File: src/rtl/pattern_broadcaster.sv
// Drives operand buses a/b and cin for a datapath under test from two scan pins (broadcast, serial, walking-one).
// BCAST completes in 1 cycle, SERIAL/WALK in N cycles; no backpressure, start is ignored while busy.
module pattern_broadcaster #(
  parameter int N = 16,
  localparam int CNT_W = $clog2(N)
) (
  input  logic         clk,
  input  logic         rst,
  input  logic [1:0]   mode,
  input  logic         start,
  input  logic         pin_a,
  input  logic         pin_b,
  output logic [N-1:0] a,
  output logic [N-1:0] b,
  output logic         cin,
  output logic         busy,
  output logic         done
);

  typedef enum logic {
    IDLE = 1'b0,
    RUN  = 1'b1
  } state_t;

  localparam logic [1:0] MODE_BCAST  = 2'b00;
  localparam logic [1:0] MODE_SERIAL = 2'b01;
  localparam logic [1:0] MODE_WALK   = 2'b10;

  state_t             state_q, state_d;
  logic [CNT_W-1:0]   cnt_q, cnt_d;
  logic [1:0]         mode_q, mode_d;
  logic [N-1:0]       a_d, b_d;
  logic               cin_d, done_d;
  logic               cnt_last;

  assign cnt_last = (cnt_q == CNT_W'(N - 1));
  assign busy     = (state_q == RUN);

  always_comb begin
    state_d = state_q;
    cnt_d   = cnt_q;
    mode_d  = mode_q;
    a_d     = a;
    b_d     = b;
    cin_d   = cin;
    done_d  = 1'b0;

    case (state_q)
      IDLE: begin
        if (start && (mode != 2'b11)) begin
          cin_d  = pin_a;
          mode_d = mode;
          case (mode)
            MODE_BCAST: begin
              a_d    = {N{pin_a}};
              b_d    = {N{pin_b}};
              done_d = 1'b1;
            end
            MODE_SERIAL: begin
              a_d     = {pin_a, a[N-1:1]};
              b_d     = {pin_b, b[N-1:1]};
              cnt_d   = CNT_W'(1);
              state_d = RUN;
            end
            MODE_WALK: begin
              a_d     = {{(N-1){1'b0}}, 1'b1};
              b_d     = {N{pin_b}};
              cnt_d   = CNT_W'(1);
              state_d = RUN;
            end
            default: ;
          endcase
        end
      end

      RUN: begin
        // mode_q was captured at start; the live mode input is ignored here
        if (mode_q == MODE_SERIAL) begin
          a_d = {pin_a, a[N-1:1]};
          b_d = {pin_b, b[N-1:1]};
        end else begin
          a_d = a << 1;
        end
        if (cnt_last) begin
          state_d = IDLE;
          cnt_d   = '0;
          done_d  = 1'b1;
        end else begin
          cnt_d = cnt_q + CNT_W'(1);
        end
      end

      default: state_d = IDLE;
    endcase
  end

  always_ff @(posedge clk) begin
    if (rst) begin
      state_q <= IDLE;
      cnt_q   <= '0;
      mode_q  <= MODE_BCAST;
      a       <= '0;
      b       <= '0;
      cin     <= 1'b0;
      done    <= 1'b0;
    end else begin
      state_q <= state_d;
      cnt_q   <= cnt_d;
      mode_q  <= mode_d;
      a       <= a_d;
      b       <= b_d;
      cin     <= cin_d;
      done    <= done_d;
    end
  end

endmodule

File: config.mk
export PLATFORM = asap7
export DESIGN_NAME = pattern_broadcaster
export DESIGN_NICKNAME = d
export VERILOG_FILES = /design/src/rtl/pattern_broadcaster.sv
export SDC_FILE = /design/constraint.sdc
export NUM_CORES = 1
export LEC_CHECK = 0
export ABC_CLOCK_PERIOD_IN_PS = 430
export BUFFER_PORTS_ARGS = -buffer_cell BUFx2_ASAP7_75t_R
export CAP_MARGIN = 10
export CORE_MARGIN = 1
export CORE_UTILIZATION = 61
export CORNER = BC
export CTS_CLUSTER_DIAMETER = 8
export DETAILED_ROUTE_END_ITERATION = 10
export MAX_ROUTING_LAYER = M5
export PLACE_DENSITY = 0.95
export SETUP_SLACK_MARGIN = 40.0
export SLEW_MARGIN = 20
export SYNTH_ARGS = -nofsm -noshare
export SYNTH_HDL_FRONTEND = slang
export SYNTH_SLANG_ARGS = --single-unit
export TNS_END_PERCENT = 30
File: constraint.sdc
# times in ps, capacitances in fF
create_clock -name clk -period 430 [get_ports clk]
set_input_delay 21.5 -clock clk [delete_from_list [all_inputs] [get_ports clk]]
set_output_delay 21.5 -clock clk [all_outputs]
set_load 5 [all_outputs]
==> metrics, run 1 <==
total CTS buffers 5; initial core utilization 64.0%; Final Hold Viols 0; area grow syn2layout 10.7%; PwrDens 9520 nW/um^2; number of top-level pins 42; routability cong. 0.540; worst min path class in -> reg; die area 87.0 um^2; endpoints failing setup 0; CTS tree built; Sequential Power Share 49.2%; vias in the first global route 2191; Vias/cell 7.06; NumNets Final 307; critical-path cell list NAND2x2 > AO21x2 > OA21x2 > NOR2x2 > AO21x2; Synth Warn # 1; VDD IR max 2330 uV; end of the worst register-to-register path b[8]; Max FO, Critical Path 26; Min Clock Period, post-route 253 ps; via count 2491; worst slack at placement 180 ps; Slew Viols, Final 0; number of I/O port buffers 41; synth top area cells DFFHQNx1 (36%), OA21x2 (9.0%), AND3x1 (7.2%); clk buf depth 2; Worst Hold End cin; Sink Count 41; DR WL/cell 1.66 um; Critical Path Start Type flip-flop; hold depth 2; Core Region 51.2 um^2; Clock Skew 3.85 ps; most common cell after layout, fill and taps aside BUFx2; FF-to-FF setup slack 177 ps; die width 9.33 um; first-pass GRT wire length 947 um; data arrival time of the critical path 296 ps; status finished, final reports clean; worst path required time 472 ps; Clock transition at path regs 32 ps; hold_sp pin_a; final worst slack 177 ps; switching power 0.121 mW; Avg Cell Area, Syn 0.121 um^2; Starting DRT DRC Count 88; R2R depth 5; Post-CTS Setup Inserts 0; leakage 21.6 nW; post-synthesis cell count 270; number of max-cap violations 0; ys async rst share 0%; Comb pwr share 29.2%; drt drc 0; Die Y-Extent 9.33 um; DP HPWL 415 um; largest stage delay on the critical path 93 ps; ys flop type DFFHQNx1; Fillers 259; design internal power 0.225 mW; Netlist Area Pre-Place 32.8 um^2; GR Overflow Total 0; final WL 585 um; post-synth cell types 28; CTS Hold Bufs 1; Global Route Usage Sum 10.7%; CP dominant cell by count AO21x2; post-route design area 36.3 um^2; Slowest-stage cell, CP DFFHQNx1; Sw Ratio 35.0%; fmax 3.95 GHz; Clock power frac 21.6%; Mapped Nets 277; Register Area 12.0 um^2; total negative slack 0 ps; Slew @ Worst Pin 140 ps; placed inst area 35.6 um^2; row cnt 26; CP endpoint kind flip-flop; H-tree depth 2; RSZ-0062 raised after global routing no; commonest non-fill, non-tap cells in the layout BUFx2 (47), INVx1 (42), DFFHQNx1 (41); synthesized flop and latch total 41; iteration count of the initial detailed-routing pass 4; ant diodes 0; crit share post-route 58.9%; CP Class reg -> reg; Routed Antenna Nets 0; post-layout util 70.9%; max_slew headroom 56.2%; share of layout cells above drive strength 1 39.5%; sequential share of the synthesized area 36.5%; post-CTS sizing 0; Synth top area share 36.5%; Root Driver BUFx2; Yosys top cell by area DFFHQNx1; largest net degree at the start of global routing 27; clock latency on the worst-skew pair 42 ps; multi-input logic area 17.2 um^2; FF-to-FF Start busy
## routing by layer
layer,share of wire (%),GRT usage (%),vias to the layer above,wire (um)
M4,9.7,2.34,31,57
M1,-,-,988,-
M6,0,-,0,0
M5,4.4,3.23,0,26
M3,47,15.1,166,273
M7,0,-,-,0
M2,39,19.6,1306,228
## cell usage after synthesis (2+ instances only)
library cell	instances
AND2x2	2
AND3x1	27
AO21x1	25
AO21x2	12
AO221x1	2
AOI21x1	10
AOI221x1	2
BUFx2	14
BUFx6f	4
DFFHQNx1	41
INVx1	42
NAND2x1	7
NAND2x2	2
NOR2x1	9
OA211x2	8
OA21x2	29
OA222x2	6
OA22x2	4
OR2x2	2
OR3x1	14
## worst max path at each step
| stage | endpoint | startpoint | slack, ps | depth (start not counted) |
|---|---|---|---|---|
| after floorplan | b[14] | busy | 255 | 8 |
| after global placement | b[11] | busy | 184 | 5 |
| after detailed placement | b[8] | busy | 180 | 5 |
| after CTS | b[8] | busy | 183 | 5 |
| after global routing | b[7] | busy | 172 | 5 |
| final | b[8] | busy | 177 | 5 |
## stage by stage
step                      hold WS, ps  instances  total power, mW
final                            5.29        353            0.346
after global routing             3.92        353            0.354
after CTS                        4.94        353            0.344
after detailed placement         45.4        344            0.276
after global placement           45.3        344            0.275
after floorplan                  32.6        270            0.263
## final cells by class
cell class | count | area share, %
Multi-Input combinational cell | 166 | 47.3
Sequential cell | 41 | 32.9
Timing Repair Buffer | 42 | 8.44
Inverter | 44 | 5.42
Tap cell | 52 | 4.18
Clock buffer | 5 | 1.00
Clock inverter | 3 | 0.723
## registers in the layout, summed over array words and instances, names as in the netlist
signal and flops:
a 16, b 16, busy 1, cin 1
cnt_q 4, done 1, mode_q 2
## cells by family after synthesis
family	Yosys count	synth area share [%]
AOI/OAI and AO/OA	101	34.3
and+or+nand+nor	64	17.6
buffers and inverters	63	11.2
DFF	41	36.5
xor gates and xnor gates	1	0.489
## power by group through the flow
stage	clock network, mW	logic (mW)	registers (mW)
5_1_grt	0.0785	0.105	0.171
3_3_place_gp	0	0.0994	0.175
3_5_place_dp	0	0.101	0.175
2_1_floorplan	0	0.0919	0.171
4_1_cts	0.0737	0.101	0.170
6_report	0.0747	0.101	0.170
## worst max-delay path, delay by kind of cell (launching register included)
family	cells	cell delay (ps)
AOI/OAI and AO/OA	3	91
DFF	1	93
and+or+nand+nor	2	64
No activity file was read; power rests on OpenSTA's default activity.
==> inputs of run 2 (changes only) <==
Settings changed: ABC_CLOCK_PERIOD_IN_PS 430 to 230, CORE_UTILIZATION 61 to 51, PLACE_DENSITY 0.95 to 0.88.
Clock period 430 ps to 230 ps, I/O delays scaled along.
==> run 2 against run 1 <==
Compared with the run above: die area grew 15%; fmax increased by 37%; total power is 89% higher; combinational power grew 100%; clock skew shrank 0.23 ps; final cell count grew 4.8%; wire length rose by 3.2%; critical path type unchanged; critical endpoint is now b[12]; largest cell class unchanged; highest routed layer unchanged.
==> metrics, run 2 (synthesized netlist as in run 1, its figures left out) <==
H-tree depth 2; data arrival time of the critical path 218 ps; worst hold slack 2.37 ps; Min Clock Period, post-route 186 ps; PwrDens 17400 nW/um^2; iteration count of the initial detailed-routing pass 4; placed inst area 36.2 um^2; fmax 5.39 GHz; design internal power 0.435 mW; post-route design area 37.6 um^2; initial core utilization 52.7%; Global Route Usage Sum 9.84%; clk buf depth 2; switching power 0.219 mW; commonest non-fill, non-tap cells in the layout BUFx2 (50), INVx1 (42), DFFHQNx1 (40); crit share post-route 80.7%; CP endpoint kind flip-flop; Starting DRT DRC Count 69; DR WL/cell 1.63 um; Clock transition at path regs 29 ps; Top Registers a (16), b (16), cnt_q (4); max_slew headroom 65.7%; routability cong. 0.552; Slew Viols, Final 0; vias in the first global route 2303; final WL 604 um; Design Power 0.654 mW; NumNets Final 318; FF-to-FF Start busy; final worst slack 44.4 ps; end of the worst register-to-register path b[12]; Worst Hold End done; Critical Path Start Type flip-flop; Slew @ Worst Pin 110 ps; Clock power frac 21.1%; hold_sp start; largest net degree at the start of global routing 23; number of max-cap violations 0; first-pass GRT wire length 998 um; Sequential Power Share 47.8%; Final Hold Viols 0; area grow syn2layout 14.7%; Clock Skew 3.62 ps; R2R depth 6; post-layout util 60.5%; Root Driver BUFx2; CP Class reg -> reg; worst slack at placement 24.0 ps; Comb pwr share 31.2%; RSZ-0062 raised after global routing no; via count 2558; number of I/O port buffers 41; Core Region 62.2 um^2; VDD IR max 4160 uV; clock latency on the worst-skew pair 40 ps; Worst Setup SP busy; share of layout cells above drive strength 1 42.3%; drt drc 0; die width 10.0 um; hold depth 4; Sw Ratio 33.4%; worst min path class in -> reg; status finished, final reports clean; total CTS buffers 5; total negative slack 0 ps; worst path required time 262 ps; number of top-level pins 42; Routed Antenna Nets 0; Die Y-Extent 10.0 um; DP HPWL 421 um; Max FO, Critical Path 14; GR Overflow Total 0; Finished Layout Cells 370; CTS tree built; row cnt 29; most common cell after layout, fill and taps aside BUFx2; FF-to-FF setup slack 44 ps; Vias/cell 6.91; DP Cell Count 355; Sink Count 41; ant diodes 0; endpoints failing setup 0; die area 100 um^2; leakage 22.7 nW
-- run 2: cell count changes in the layout (fill, tap and decap cells not counted) --
cell	change
DFFHQNx1	-1
BUFx3	+6
BUFx6f	+2
AO21x2	+1
INVx6	-1
BUFx2	+3
INVx3	-1
DFFHQNx2	+1
AO21x1	-1
NOR2x2	+1
BUFx4f	+1
-- run 2: timing repair --
item | 4_1_cts | 5_1_grt
cloned | 1 | 0
setup buffers | 0 | 3
endpoints found under the setup margin | 18 | 16
hold buffers | 3 | 0
hold endpoints to repair | 3 | 0
resized for setup | 1 | 2
-- run 2: critical path: stages (launching register included) --
cell and delay [ps]:
DFFHQNx2 59, NAND2x2 18, AO21x2 21, OA21x2 25, BUFx6f 20, AND3x1 19, AO21x2 12
-- run 2: area by class of cell --
| class | count | area, um^2 |
|---|---|---|
| clock buffer | 7 | 0.554 |
| clock inverter | 1 | 0.0729 |
| fill | 332 | 24.6 |
| inverter | 44 | 1.97 |
| multi-input combinational | 167 | 17.3 |
| sequential | 41 | 12.0 |
| tap | 58 | 1.69 |
| timing repair buffer | 52 | 4.02 |
-- run 2: layer usage --
| metal | share of wire (%) | global-route usage, % | vias up | wire, um |
|---|---|---|---|---|
| M4 | 7.6 | 1.43 | 35 | 46 |
| M3 | 49 | 15.3 | 158 | 293 |
| M7 | 0 | - | - | 0 |
| M2 | 39 | 16.5 | 1354 | 233 |
| M1 | - | - | 1011 | - |
| M6 | 0 | - | 0 | 0 |
| M5 | 5.1 | 3.57 | 0 | 31 |
-- run 2: how the worst max path moves through the flow --
| stage | endpoint | slack, ps |
|---|---|---|
| 3_3_place_gp | b[11] | 28 |
| 6_report | b[12] | 44 |
| 3_5_place_dp | b[12] | 24 |
| 2_1_floorplan | b[14] | 55 |
| 4_1_cts | b[7] | 34 |
| 5_1_grt | b[14] | 41 |
-- run 2: power by group through the flow --
| stage | sequential (mW) | combinational, mW | clock [mW] |
|---|---|---|---|
| 2_1_floorplan | 0.320 | 0.172 | 0 |
| 3_3_place_gp | 0.323 | 0.194 | 0 |
| 3_5_place_dp | 0.323 | 0.196 | 0 |
| 4_1_cts | 0.313 | 0.198 | 0.139 |
| 5_1_grt | 0.314 | 0.211 | 0.147 |
| 6_report | 0.313 | 0.204 | 0.138 |
==> inputs of run 3 (changes only) <==
Settings changed: ABC_AREA set to 1, ABC_CLOCK_PERIOD_IN_PS 230 to 190, CORE_UTILIZATION 51 to 59, PLACE_DENSITY 0.88 to 0.93.
Clock period 230 ps to 190 ps, I/O delays scaled along.
==> run 3 against run 2 <==
Compared with the run above: die area rose by 16%; critical path depth down 1; final area rose by 42%.
==> metrics, run 3 <==
share of layout cells above drive strength 1 30.6%; Global Route Usage Sum 12.9%; Avg Cell Area, Syn 0.126 um^2; first-pass GRT wire length 1470 um; Synth top area share 26.3%; Max FO, Critical Path 15; die width 10.8 um; post-layout util 70.7%; area grow syn2layout 17.4%; vias in the first global route 3133; Synth top cells by count OAI21x1 (54), NOR2x1 (46), INVx1 (43); most common cell after layout, fill and taps aside OAI21x1; clock latency on the worst-skew pair 42 ps; worst path required time 219 ps; Root Driver BUFx2; R2R depth 5; initial core utilization 60.2%; commonest non-fill, non-tap cells in the layout OAI21x1 (54), BUFx2 (52), INVx1 (41), NOR2x1 (41), DFFHQNx1 (40); Slew @ Worst Pin 75.0 ps; die area 116 um^2; Slew Viols, Final 0; XOR/XNOR Fraction of Synth Area 0%; data arrival time of the critical path 192 ps; clk buf depth 2; total negative slack 0 ps; sequential share of the synthesized area 26.3%; Top Registers a (16), b (16), cnt_q (4); Simple-Gate Fraction of Synth Area 32.7%; total CTS buffers 5; end of the worst register-to-register path a[10]; Worst Hold End a[1]; PwrDens 17000 nW/um^2; iteration count of the initial detailed-routing pass 3; max_slew headroom 76.6%; VDD IR max 3950 uV; status finished, final reports clean; Clock Skew 3.68 ps; number of max-cap violations 0; Die Y-Extent 10.8 um; critical-path cell list INVx3 > NOR2x2 > BUFx3 > OAI21x1 > AOI21x1; CP endpoint kind flip-flop; Critical Path Start Type flip-flop; Routed Antenna Nets 0; RSZ-0062 raised after global routing yes; worst min path class in -> reg; largest net degree at the start of global routing 24; Yosys top cell by area DFFHQNx1; Netlist Area Pre-Place 45.5 um^2; number of I/O port buffers 41; ant diodes 0; H-tree depth 2; ys flop type DFFHQNx1; leakage 31.7 nW; GR Overflow Total 0; largest stage delay on the critical path 52 ps; CP delay by family, top flip-flops; Min Clock Period, post-route 164 ps; endpoints failing setup 0; post-synthesis compound-gate area fraction 31.4%; hold depth 3; DR WL/cell 1.90 um; post-synthesis adder-cell area fraction 0%; routability cong. 0.586; post-synth cell types 20; NumNets Final 424; hold_sp rst; Sink Count 41; row cnt 32; via count 3326; Mapped Nets 367; synthesized flop and latch total 41; ys async rst share 0%; Clock transition at path regs 31 ps; CTS tree built; FF-to-FF Start busy; post-synthesis cell count 360; Vias/cell 6.90; crit share post-route 86.2%; CP Class reg -> reg; Starting DRT DRC Count 64; final WL 915 um; worst hold slack 3.47 ps; drt drc 0; Core Region 75.6 um^2; DP HPWL 580 um; synth top area cells DFFHQNx1 (26%), OAI21x1 (14%), AOI21x1 (10%); Synth Warn # 1; largest family of logic cells by synthesized area simple AND/OR/NAND/NOR gates; Bufs and invs on worst path 2; FF-to-FF setup slack 26 ps; fmax 6.11 GHz; Final Hold Viols 0; number of top-level pins 42; Slowest-stage cell, CP DFFHQNx1; most frequent cell after synthesis OAI21x1
run 3: through the flow:
step	power, mW	cell area [um^2]	cells	worst slack [ps]
floorplan	0.663	45.8	360	26.0
finish	0.908	53.4	482	26.2
global placement	0.699	49.5	452	14.1
detailed placement	0.703	49.5	452	11.7
global route	0.929	53.4	482	26.4
CTS	0.896	53.0	478	33.4
run 3: what timing repair did:
action | CTS | global route
endpoints found under the hold margin | 5 | 1
pin swaps | 13 | 14
hold buffers | 5 | 1
setup buffers | 11 | 2
cloned | 2 | 1
setup endpoints to repair | 38 | 44
gates resized for setup | 23 | 2
run 3: logic make-up after synthesis:
family / count (synthesis)
AO/OA/AOI/OAI: 114
flip-flops: 41
buffers and inverters: 72
AND/OR/NAND/NOR: 133
run 3: cell type report:
class	count	area (um^2)
clock buffer	7	0.554
clock inverter	1	0.0729
fill	304	22.2
inverter	45	2.13
multi-input combinational	247	29.6
sequential	41	12.0
tap	64	1.87
timing repair buffer	77	7.22
run 3: how the worst max path moves through the flow:
stage	endpoint	depth (start not counted)	start	slack (ps)
after global placement	busy	5	busy	14
final	a[10]	5	busy	26
after floorplan	b[10]	8	mode_q[0]	26
after global routing	b[7]	7	busy	26
after detailed placement	cnt_q[0]	5	busy	12
after CTS	b[8]	7	busy	33
run 3: power by group:
part / switching, mW / internal, mW / leakage [nW]
logic: 0.241 / 0.118 / 24.6
registers: 0.0170 / 0.358 / 6.71
clock network: 0.116 / 0.0580 / 0.397
total: 0.375 / 0.534 / 31.7
run 3: layer usage:
layer | GRT usage [%] | vias to the layer above | routed length [um]
M7 | - | - | 0
M6 | - | 0 | 0
M5 | 3.04 | 0 | 33
M4 | 1.68 | 32 | 82
M3 | 21.4 | 212 | 477
M2 | 21.8 | 1812 | 321
M1 | - | 1270 | -
run 3: worst min-delay path: stages:
cell     delay [ps]
BUFx2            11
BUFx3            29
AOI21x1          10
